[src/rtl/register_file_if.sv]
// Register-file port bundle: one write port and two combinational read ports.
// The datapath side drives through the master modport, the register file
// sits on the slave modport.
interface register_file_if #(
  parameter int N    = 8,
  parameter int ADDR = 2
);
  logic            regWrite;
  logic [ADDR-1:0] writeReg;
  logic [N-1:0]    writeData;
  logic [ADDR-1:0] readReg1;
  logic [ADDR-1:0] readReg2;
  logic [N-1:0]    readData1;
  logic [N-1:0]    readData2;

  modport master (
    output regWrite, writeReg, writeData, readReg1, readReg2,
    input  readData1, readData2
  );

  modport slave (
    input  regWrite, writeReg, writeData, readReg1, readReg2,
    output readData1, readData2
  );
endinterface

[src/rtl/register_file.sv]
// NanoRisc register bank: REGS x N flops, one synchronous write port fed by
// the write-back mux, two zero-latency read ports for the ALU operands.
// With BYPASS=1 a same-cycle write is forwarded to matching read ports.
// REGS must equal 2**ADDR (power of two, >= 2); every index is writable.
module register_file #(
  parameter int N      = 8,
  parameter int REGS   = 4,
  parameter int ADDR   = 2,
  parameter bit BYPASS = 1'b1
) (
  input  logic          clock,
  input  logic          reset,
  register_file_if.slave rf
);

  logic [REGS-1:0][N-1:0] regs_q, regs_d;
  logic                   fwd_en;
  logic [1:0][ADDR-1:0]   rd_addr;
  logic [1:0][N-1:0]      rd_data;

  // Next-state: only the addressed register takes writeData; others hold.
  always_comb begin
    regs_d = regs_q;
    if (rf.regWrite) regs_d[rf.writeReg] = rf.writeData;
  end

  // Storage update; reset clears everything and overrides a pending write.
  always_ff @(posedge clock) begin
    if (reset) regs_q <= '0;
    else       regs_q <= regs_d;
  end

  // Forwarding is only legal when the write will actually land this edge.
  assign fwd_en = BYPASS && rf.regWrite && !reset;

  assign rd_addr[0] = rf.readReg1;
  assign rd_addr[1] = rf.readReg2;

  // Both read ports share identical mux + bypass logic.
  for (genvar p = 0; p < 2; p++) begin : g_rd
    // Read mux with optional write-to-read forwarding.
    always_comb begin
      rd_data[p] = regs_q[rd_addr[p]];
      if (fwd_en && (rd_addr[p] == rf.writeReg)) rd_data[p] = rf.writeData;
    end
  end

  assign rf.readData1 = rd_data[0];
  assign rf.readData2 = rd_data[1];

endmodule

[src/flat_wrapper.sv]
// flat-port wrapper written by rule: the top's interface ports become plain ports
module register_file_flat 
#(
  parameter int N      = 8,
  parameter int REGS   = 4,
  parameter int ADDR   = 2,
  parameter bit BYPASS = 1'b1
)
  (clock, reset, rf_regWrite, rf_writeReg, rf_writeData, rf_readReg1, rf_readReg2, rf_readData1, rf_readData2);
  register_file_if #(.N(N), .ADDR(ADDR)) rf_i ();
  input  logic clock;
  input  logic reset;
  input wire logic [$bits(rf_i.regWrite)-1:0] rf_regWrite;
  input wire logic [$bits(rf_i.writeReg)-1:0] rf_writeReg;
  input wire logic [$bits(rf_i.writeData)-1:0] rf_writeData;
  input wire logic [$bits(rf_i.readReg1)-1:0] rf_readReg1;
  input wire logic [$bits(rf_i.readReg2)-1:0] rf_readReg2;
  output wire logic [$bits(rf_i.readData1)-1:0] rf_readData1;
  output wire logic [$bits(rf_i.readData2)-1:0] rf_readData2;
  assign rf_i.regWrite = rf_regWrite;
  assign rf_i.writeReg = rf_writeReg;
  assign rf_i.writeData = rf_writeData;
  assign rf_i.readReg1 = rf_readReg1;
  assign rf_i.readReg2 = rf_readReg2;
  assign rf_readData1 = rf_i.readData1;
  assign rf_readData2 = rf_i.readData2;
  register_file #(.N(N), .REGS(REGS), .ADDR(ADDR), .BYPASS(BYPASS)) u_core (.clock(clock), .reset(reset), .rf(rf_i));
endmodule
[config.mk]
export PLATFORM = ihp-sg13g2
export DESIGN_NAME = register_file_flat
export DESIGN_NICKNAME = d
export VERILOG_FILES = /design/src/rtl/register_file_if.sv /design/src/rtl/register_file.sv /design/src/flat_wrapper.sv
export SDC_FILE = /design/constraint.sdc
export NUM_CORES = 1
export LEC_CHECK = 0
export BUFFER_PORTS_ARGS = -buffer_cell sg13g2_buf_2
export CAP_MARGIN = 20
export CORE_ASPECT_RATIO = 1.5
export CORE_MARGIN = 20
export CORE_UTILIZATION = 25
export CTS_BUF_LIST = sg13g2_buf_16
export CTS_CLUSTER_DIAMETER = 120
export CTS_CLUSTER_SIZE = 8
export DETAILED_ROUTE_END_ITERATION = 12
export GPL_TIMING_DRIVEN = 0
export PLACE_DENSITY = 0.45
export SKIP_LAST_GASP = 1
export SYNTH_ARGS = -nofsm -noshare
export SYNTH_HDL_FRONTEND = slang
export SYNTH_SLANG_ARGS = --single-unit
[constraint.sdc]
create_clock -name clock -period 1 [get_ports clock]
set_input_delay 0.1 -clock clock [delete_from_list [all_inputs] [get_ports clock]]
set_output_delay 0.1 -clock clock [all_outputs]
set_load 0.02 [all_outputs]
==> flow_summary.toml, run 1 <==
[routing]
via_count = 1577
drc_errors = 0
drtAntennaViolNets = 0
wl_per_cell_um = 34.3
drt-pass1-iter-count = 4
drtIter0Drc = 53
drt-total-wl_mm = 9.14
avgViaCountPerCell = 5.93

[final_layout]
drive_above_1_share_pct = 19.9
fin_nets = 285
final_area_mm2 = 0.00509
diodes = 0
post-route-util_pct = 34.1
areaGrowthSynthToFinish_pct = 31.3
largest_reg_flops = 32
largest-register = "u_core.regs_q"
reg.largest.list = "u_core.regs_q x32"
num-fill-cells = 976

[timing]
fin_crit_ns = 0.961
worstMarginPinSlew_ns = 0.260
final.setup.tns_ns = 0
clock_skew_ns = 0
min_period_over_period_pct = 96.1
whs_ns = 0.158
max_freq_mhz = 1040
maxSlewViolCount = 0
drv_fanout = 0
setup_violations = 0
relSlewSlack_pct = 89.6
hold_viol_final = 0

[power]
swShare_pct = 16.8
intPower_mw = 3.37
pwr-share-clk_pct = 43.5
max-vdd-ir-drop_mv = 9.56
power_switching_mw = 0.679
p_seq_share_pct = 44.6
p_leak_nw = 650
pwr_density_cell_mw_per_mm2 = 794
pwr-share-comb_pct = 11.9

[floorplanning]
ioPinCount = 33
fp.dieW_um = 142
core_mm2 = 0.0149
rows = 39
nWellTaps = 0
start_util_pct = 26.0
die-area_mm2 = 0.0273
die_y_um = 193

[clock_tree]
cts_made_buffers = 9
ctsLongestPathBuffers = 2
h-tree-depth = 3
cts_root_buffer = "buf_16"
clk_latency_ns = 0.16
cts_tree = "done"
clock_sinks = 32
clk_pin_slew_ns = 0.02
holdBufCountCts = 0

[place]
dpl-instance-area_mm2 = 0.00442
globalplace.congestion = 0.477
dp_hpwl_mm = 6.59
portBuffers = 26

[critical_path]
cp.required_ns = 0.90
worstPathMaxFanout = 8
worst_setup_path_end_kind = "output pin"
crit_path_start_kind = "primary input"
r2r_cells = 2
critPathKind = "primary input to output pin"
cp.arrival_ns = 0.86
rrSetupSlack_ns = 0.49

[grt]
grt_pass1_wl_mm = 12.9
overflow = 0
grt_usage_pct = 4.72
antenna_found_initial = 0
grt_max_degree = 9
grt_pass1_vias = 1643

[min_path]
min_path_cells = 3
hp-class = "primary input to flop"

[synthesis]
synthFlopType = "dfrbpq_1"
yosys.area.top_type_share_pct = 40.4
yosys-top-cells-count = "dfrbpq_1 (32), a21oi_1 (24), mux2_1 (24), nand2_1 (24), mux4_1 (16)"
synth_top_area_cell = "dfrbpq_1"
synth_seq_cells = 32
syn_inst = 185
syn_area_mm2 = 0.00388
ys_warn_count = 1
synth_seq_area_share_pct = 40.4
avgSynthCellArea_um2 = 21.0
synth_area_leaders = "dfrbpq_1 (40%), mux4_1 (16%), mux2_1 (11%), buf_16 (5.8%), a21oi_1 (5.6%)"
yosysMostFrequentCell = "dfrbpq_1"
ys_types = 19

[job]
maxCapViolCount = 0

[run_status]
status = "complete, no violations"
## layout make-up
cell class                      count  area [um2]  share of cell area [%]
Multi-Input combinational cell    133        1920                    37.7
Timing Repair Buffer               42         608                    11.9
Tie cell                           32         232                    4.56
Sequential cell                    32        1570                    30.8
Clock buffer                        9         408                    8.02
Buffer                             18         357                    7.02
## worst paths after layout
check / from / end
max reg2reg: u_core.regs_q[18] / u_core.regs_q[18]
min: rf_writeData[5] / u_core.regs_q[29]
min reg2reg: u_core.regs_q[25] / u_core.regs_q[25]
max: rf_regWrite / rf_readData2[3]
## per-stage QoR
step                      std cells  setup slack (ns)  power, mW
after floorplan                 216             0.279       2.11
after global placement          242            0.0247       2.23
after detailed placement        253            -0.320       2.25
after CTS                       263          0.000804       4.06
after global routing            266          -0.00757       4.17
final                           266            0.0392       4.05
## power by group through the flow
stage | clock (mW) | sequential (mW) | combinational [mW]
after floorplan | 0 | 1.81 | 0.302
final | 1.76 | 1.81 | 0.480
after global routing | 1.85 | 1.81 | 0.510
after detailed placement | 0 | 1.82 | 0.435
after global placement | 0 | 1.82 | 0.417
after CTS | 1.80 | 1.81 | 0.461
## worst max-delay path, stage by stage
cell and delay [ns]:
buf_2 0.10, nor2b_2 0.13, nand3_1 0.13, buf_8 0.13, mux2_1 0.18, buf_8 0.09
## cell usage in the layout (no fill, tap or decap), drive strengths merged
cell and instances:
a21oi 24, and3 1, buf 69, dfrbpq 32, mux2 24, mux4 16
nand2 24, nand2b 1, nand3 11, nand3b 10, nor2b 10, o21ai 8
tiehi 32, xnor2 4
## layer usage
layer	track usage [%]	vias up	wire [um]
Metal2	13.4	706	5440
Metal3	6.33	19	3610
Metal4	0	0	87
Metal5	0	-	0
Metal1	-	852	-
## cell families (layout without fill, tap and decap cells)
kind of cell           after synthesis  after routing  synth area share, %
AO/OA/AOI/OAI                       32             32                 7.48
multiplexers                        40             40                 26.9
flip-flops                          32             32                 40.4
other                                1             32                0.187
buffers and inverters               19             69                 9.92
XOR/XNOR                             4              4                 1.50
AND/OR/NAND/NOR                     57             57                 13.6
## what timing repair did
action	CTS	global route
setup buffers	1	4
cloned	0	0
pin swaps	2	3
setup endpoints to repair	16	9
resized for setup	20	7
(Power assumes the default switching activity.)
==> inputs of run 2 (changes only) <==
--- a/config.mk
+++ b/config.mk
@@ -15,7 +15,7 @@
 export CTS_CLUSTER_SIZE = 8
 export DETAILED_ROUTE_END_ITERATION = 12
 export GPL_TIMING_DRIVEN = 0
-export PLACE_DENSITY = 0.45
+export PLACE_DENSITY = 0.37
 export SKIP_LAST_GASP = 1
 export SYNTH_ARGS = -nofsm -noshare
 export SYNTH_HDL_FRONTEND = slang
==> flow_summary.toml, run 2 (synthesis results as in run 1) <==
[clock_tree]
clk_pin_slew_ns = 0.02
ctsLongestPathBuffers = 2
clock_sinks = 32
cts_root_buffer = "buf_16"
holdBufCountCts = 0
clk_latency_ns = 0.16
cts_made_buffers = 9
cts_tree = "done"
h-tree-depth = 3

[critical_path]
cp.arrival_ns = 0.85
cp_cell_sequence = "buf_16 > buf_8 > xnor2_1 > nand3_1 > buf_8 > mux2_1 > buf_2"
rrSetupSlack_ns = 0.48
cp.required_ns = 0.90
cp_top_family = "buffers and inverters"
slowest_delay_ns = 0.14
crit_path_start_kind = "primary input"
cp_num_buf_inv = 4
worst_setup_path_end_kind = "output pin"
cp_slowest_cell = "mux2_1"
worstPathMaxFanout = 8
critPathKind = "primary input to output pin"
path_common_cell = "buf_8"

[timing]
max_freq_mhz = 1050
maxSlewViolCount = 0
clock_skew_ns = 0
min_period_over_period_pct = 94.8
worstMarginPinSlew_ns = 0.291
relSlewSlack_pct = 88.4
fin_crit_ns = 0.948
hold_viol_final = 0
drv_fanout = 0
final.setup.tns_ns = 0
setup_violations = 0

[final_layout]
largest_reg_flops = 32
areaGrowthSynthToFinish_pct = 29.7
diodes = 0
layout_common_cells = "dfrbpq_1 (32), tiehi (32), buf_2 (25)"
drive_above_1_share_pct = 20.3
reg.largest.list = "u_core.regs_q x32"
multi_input_area_mm2 = 0.00192
seqCellArea_mm2 = 0.00157
largest-register = "u_core.regs_q"
num-fill-cells = 973
fin_nets = 285

[routing]
drt-total-wl_mm = 9.82
avgViaCountPerCell = 5.90
wl_per_cell_um = 36.9
drtIter0Drc = 42
drt-pass1-iter-count = 2
via_count = 1569
drc_errors = 0
drtAntennaViolNets = 0

[power]
power_switching_mw = 0.694
max-vdd-ir-drop_mv = 5.76
p_seq_share_pct = 44.6
pwr-share-comb_pct = 11.7
p_leak_nw = 654
swShare_pct = 17.1
pwr_density_cell_mw_per_mm2 = 805
total_power_mw = 4.05
intPower_mw = 3.36
pwr-share-clk_pct = 43.7

[floorplanning]
ioPinCount = 33
die-area_mm2 = 0.0273
fp.dieW_um = 142
rows = 39
die_y_um = 193
start_util_pct = 26.0
core_mm2 = 0.0149
nWellTaps = 0

[grt]
grt_pass1_vias = 1744
grt_pass1_wl_mm = 14.5
grt_usage_pct = 5.22
overflow = 0
antenna_found_initial = 0
grt_max_degree = 9

[place]
globalplace.congestion = 0.472
portBuffers = 26
dp_hpwl_mm = 7.06

[run_status]
status = "complete, no violations"

[job]
maxCapViolCount = 0

[min_path]
hp-class = "primary input to flop"
-- run 2: stage by stage --
stage | instance area [um2] | std cells | setup WS (ns) | hold slack (ns) | utilization [%]
2_1_floorplan | 4100 | 216 | 0.279 | 0.206 | -
3_3_place_gp | 4340 | 242 | 0.0252 | 0.299 | 29.1
3_5_place_dp | 4420 | 253 | -0.336 | 0.306 | 29.6
4_1_cts | 4900 | 261 | 0.0239 | 0.145 | 32.8
6_report | 5030 | 266 | 0.0520 | 0.156 | 33.7
5_1_grt | 5030 | 266 | -0.0174 | 0.150 | 33.7
-- run 2: worst min-delay path, stage by stage --
cell and delay [ns]:
buf_2 0.09, nand2_1 0.04, a21oi_1 0.05
-- run 2: layer usage --
metal | routed length (um) | track usage (%)
Metal2 | 5850 | 14.1
Metal3 | 3960 | 7.55
Metal4 | 15 | 0
Metal5 | 0 | 0
-- run 2: power by group through the flow --
| stage | logic (mW) | clock network [mW] | registers [mW] |
|---|---|---|---|
| after floorplan | 0.302 | 0 | 1.81 |
| after global placement | 0.425 | 0 | 1.82 |
| after detailed placement | 0.443 | 0 | 1.82 |
| after CTS | 0.458 | 1.81 | 1.81 |
| after global routing | 0.510 | 1.87 | 1.81 |
| final | 0.473 | 1.77 | 1.81 |
-- run 2: worst paths after layout --
| check | endpoint | cells after the start | startpoint |
|---|---|---|---|
| setup / recovery | rf_readData1[4] | 7 | rf_readReg1[1] |
| hold / removal | u_core.regs_q[30] | 3 | rf_writeData[6] |
| setup reg to reg | u_core.regs_q[23] | 2 | u_core.regs_q[23] |
| hold reg to reg | u_core.regs_q[30] | 2 | u_core.regs_q[30] |
-- run 2: timing repair --
item,CTS,global route
setup buffers,0,5
resized for setup,19,5
endpoints found under the setup margin,19,15
pin swaps,2,3
-- run 2: cell type report --
class	instances	area share (%)
multi-input combinational	133	38.2
timing repair buffer	42	10.8
buffer	18	7.11
tie	32	4.62
clock buffer	9	8.12
sequential	32	31.2
==> inputs of run 3 (changes only) <==
--- a/config.mk
+++ b/config.mk
@@ -14,7 +14,6 @@
 export CTS_CLUSTER_DIAMETER = 120
 export CTS_CLUSTER_SIZE = 8
 export DETAILED_ROUTE_END_ITERATION = 12
-export GPL_TIMING_DRIVEN = 0
 export PLACE_DENSITY = 0.37
 export SKIP_LAST_GASP = 1
 export SYNTH_ARGS = -nofsm -noshare
==> flow_summary.toml, run 3 (synthesis results as in run 1) <==
[critical_path]
worst_setup_path_end_kind = "output pin"
regToRegStartpoint = "u_core.regs_q[21]"
crit_path_start_kind = "primary input"
rrSetupSlack_ns = 0.49
critPathKind = "primary input to output pin"
cp.required_ns = 0.90
timing.rr.end = "u_core.regs_q[21]"
cp.arrival_ns = 0.83
worstPathMaxFanout = 7
startpoint = "rf_writeReg[0]"
r2r_cells = 2

[final_layout]
largest-register = "u_core.regs_q"
layout_common_cells = "buf_2 (35), dfrbpq_1 (32), tiehi (32)"
layout_commonest_cell = "buf_2"
drive_above_1_share_pct = 21.7
post-route-util_pct = 32.0
diodes = 0
fin_nets = 286
stdcell_count = 267
reg.largest.list = "u_core.regs_q x32"
areaGrowthSynthToFinish_pct = 23.2
largest_reg_flops = 32

[place]
portBuffers = 32
globalplace.congestion = 0.471
place_inst = 258
dp_hpwl_mm = 6.73

[routing]
wl_per_cell_um = 33.5
wl_metal2_mm = 5.20
drtIter0Drc = 53
drt-total-wl_mm = 8.94
wl_metal4_um = 47
via_count = 1568
drt-pass1-iter-count = 4
drc_errors = 0
wl_metal3_mm = 3.69
drtAntennaViolNets = 0
avgViaCountPerCell = 5.87

[clock_tree]
cts_made_buffers = 9
clk_pin_slew_ns = 0.02
h-tree-depth = 3
cts_tree = "done"
ctsLongestPathBuffers = 2
clock_sinks = 32
postCtsSetupRepairBufs = 0
cts_root_buffer = "buf_16"
clk_latency_ns = 0.16

[job]
maxCapViolCount = 0

[timing]
setup_violations = 0
max_freq_mhz = 1070
final.setup.tns_ns = 0
worstMarginPinSlew_ns = 0.191
hold_viol_final = 0
drv_fanout = 0
rsz0062_at_grt = "true"
fin_crit_ns = 0.935
relSlewSlack_pct = 92.4
maxSlewViolCount = 0
clock_skew_ns = 0
whs_ns = 0.0848
min_period_over_period_pct = 93.5

[floorplanning]
ioPinCount = 33
rows = 39
die_y_um = 193
core_mm2 = 0.0149
fp.dieW_um = 142
start_util_pct = 26.0
nWellTaps = 0
die-area_mm2 = 0.0273

[min_path]
min_to = "u_core.regs_q[23]"
min_path_cells = 2
hold_start = "reset"
hp-class = "primary input to flop"

[grt]
antenna_found_initial = 0
grt_pass1_wl_mm = 13.2
grt_max_degree = 9
grt_pass1_vias = 1711
grt_usage_pct = 4.74
overflow = 0

[power]
pwr_density_cell_mw_per_mm2 = 835
max-vdd-ir-drop_mv = 6.72
p_leak_nw = 655

[run_status]
status = "complete, no violations"
[run 3: cell types whose count changed in the layout (fill, tap and decap cells not counted), sizes merged]
cell,change
buf,+1
[run 3: where the power goes]
group	switching, mW	internal (mW)
Clock	0.468	1.30
Combinational	0.194	0.218
Sequential	0.0189	1.79
[run 3: critical path: stages]
cell and delay [ns]:
buf_2 0.10, xnor2_1 0.11, nand3_1 0.12, buf_2 0.14, mux2_1 0.15, buf_2 0.11
[run 3: worst max-delay path by stage]
stage                      endpoint  depth (start not counted)
floorplan           rf_readData2[0]                          5
finish              rf_readData1[2]                          6
CTS                 rf_readData2[5]                          6
global route        rf_readData1[4]                          6
detailed placement  rf_readData2[5]                          6
global placement    rf_readData2[5]                          6
[run 3: stage by stage]
stage,setup slack [ns],power [mW],area (um2)
2_1_floorplan,0.279,2.11,4100
3_3_place_gp,-0.0111,2.24,4360
3_5_place_dp,-0.00691,2.24,4360
4_1_cts,0.0159,4.03,4770
5_1_grt,-0.00101,4.10,4780
6_report,0.0654,3.99,4780
[run 3: per-layer routing]
layer	track usage (%)	share of wire [%]
Metal2	12.7	58
Metal3	6.98	41
Metal4	0	0.53
Metal5	0	0
[run 3: area by class of cell]
type	instances	area, um2
Multi-Input combinational cell	133	1920
Fill cell	1012	10100
Timing Repair Buffer	61	653
Clock buffer	9	408
Tie cell	32	232
Sequential cell	32	1570
[run 3: timing repair]
item / CTS / global route
setup endpoints to repair: 4 / 12
hold buffers: 0 / 0
pin swaps: 0 / 1
resized for setup: 1 / 2
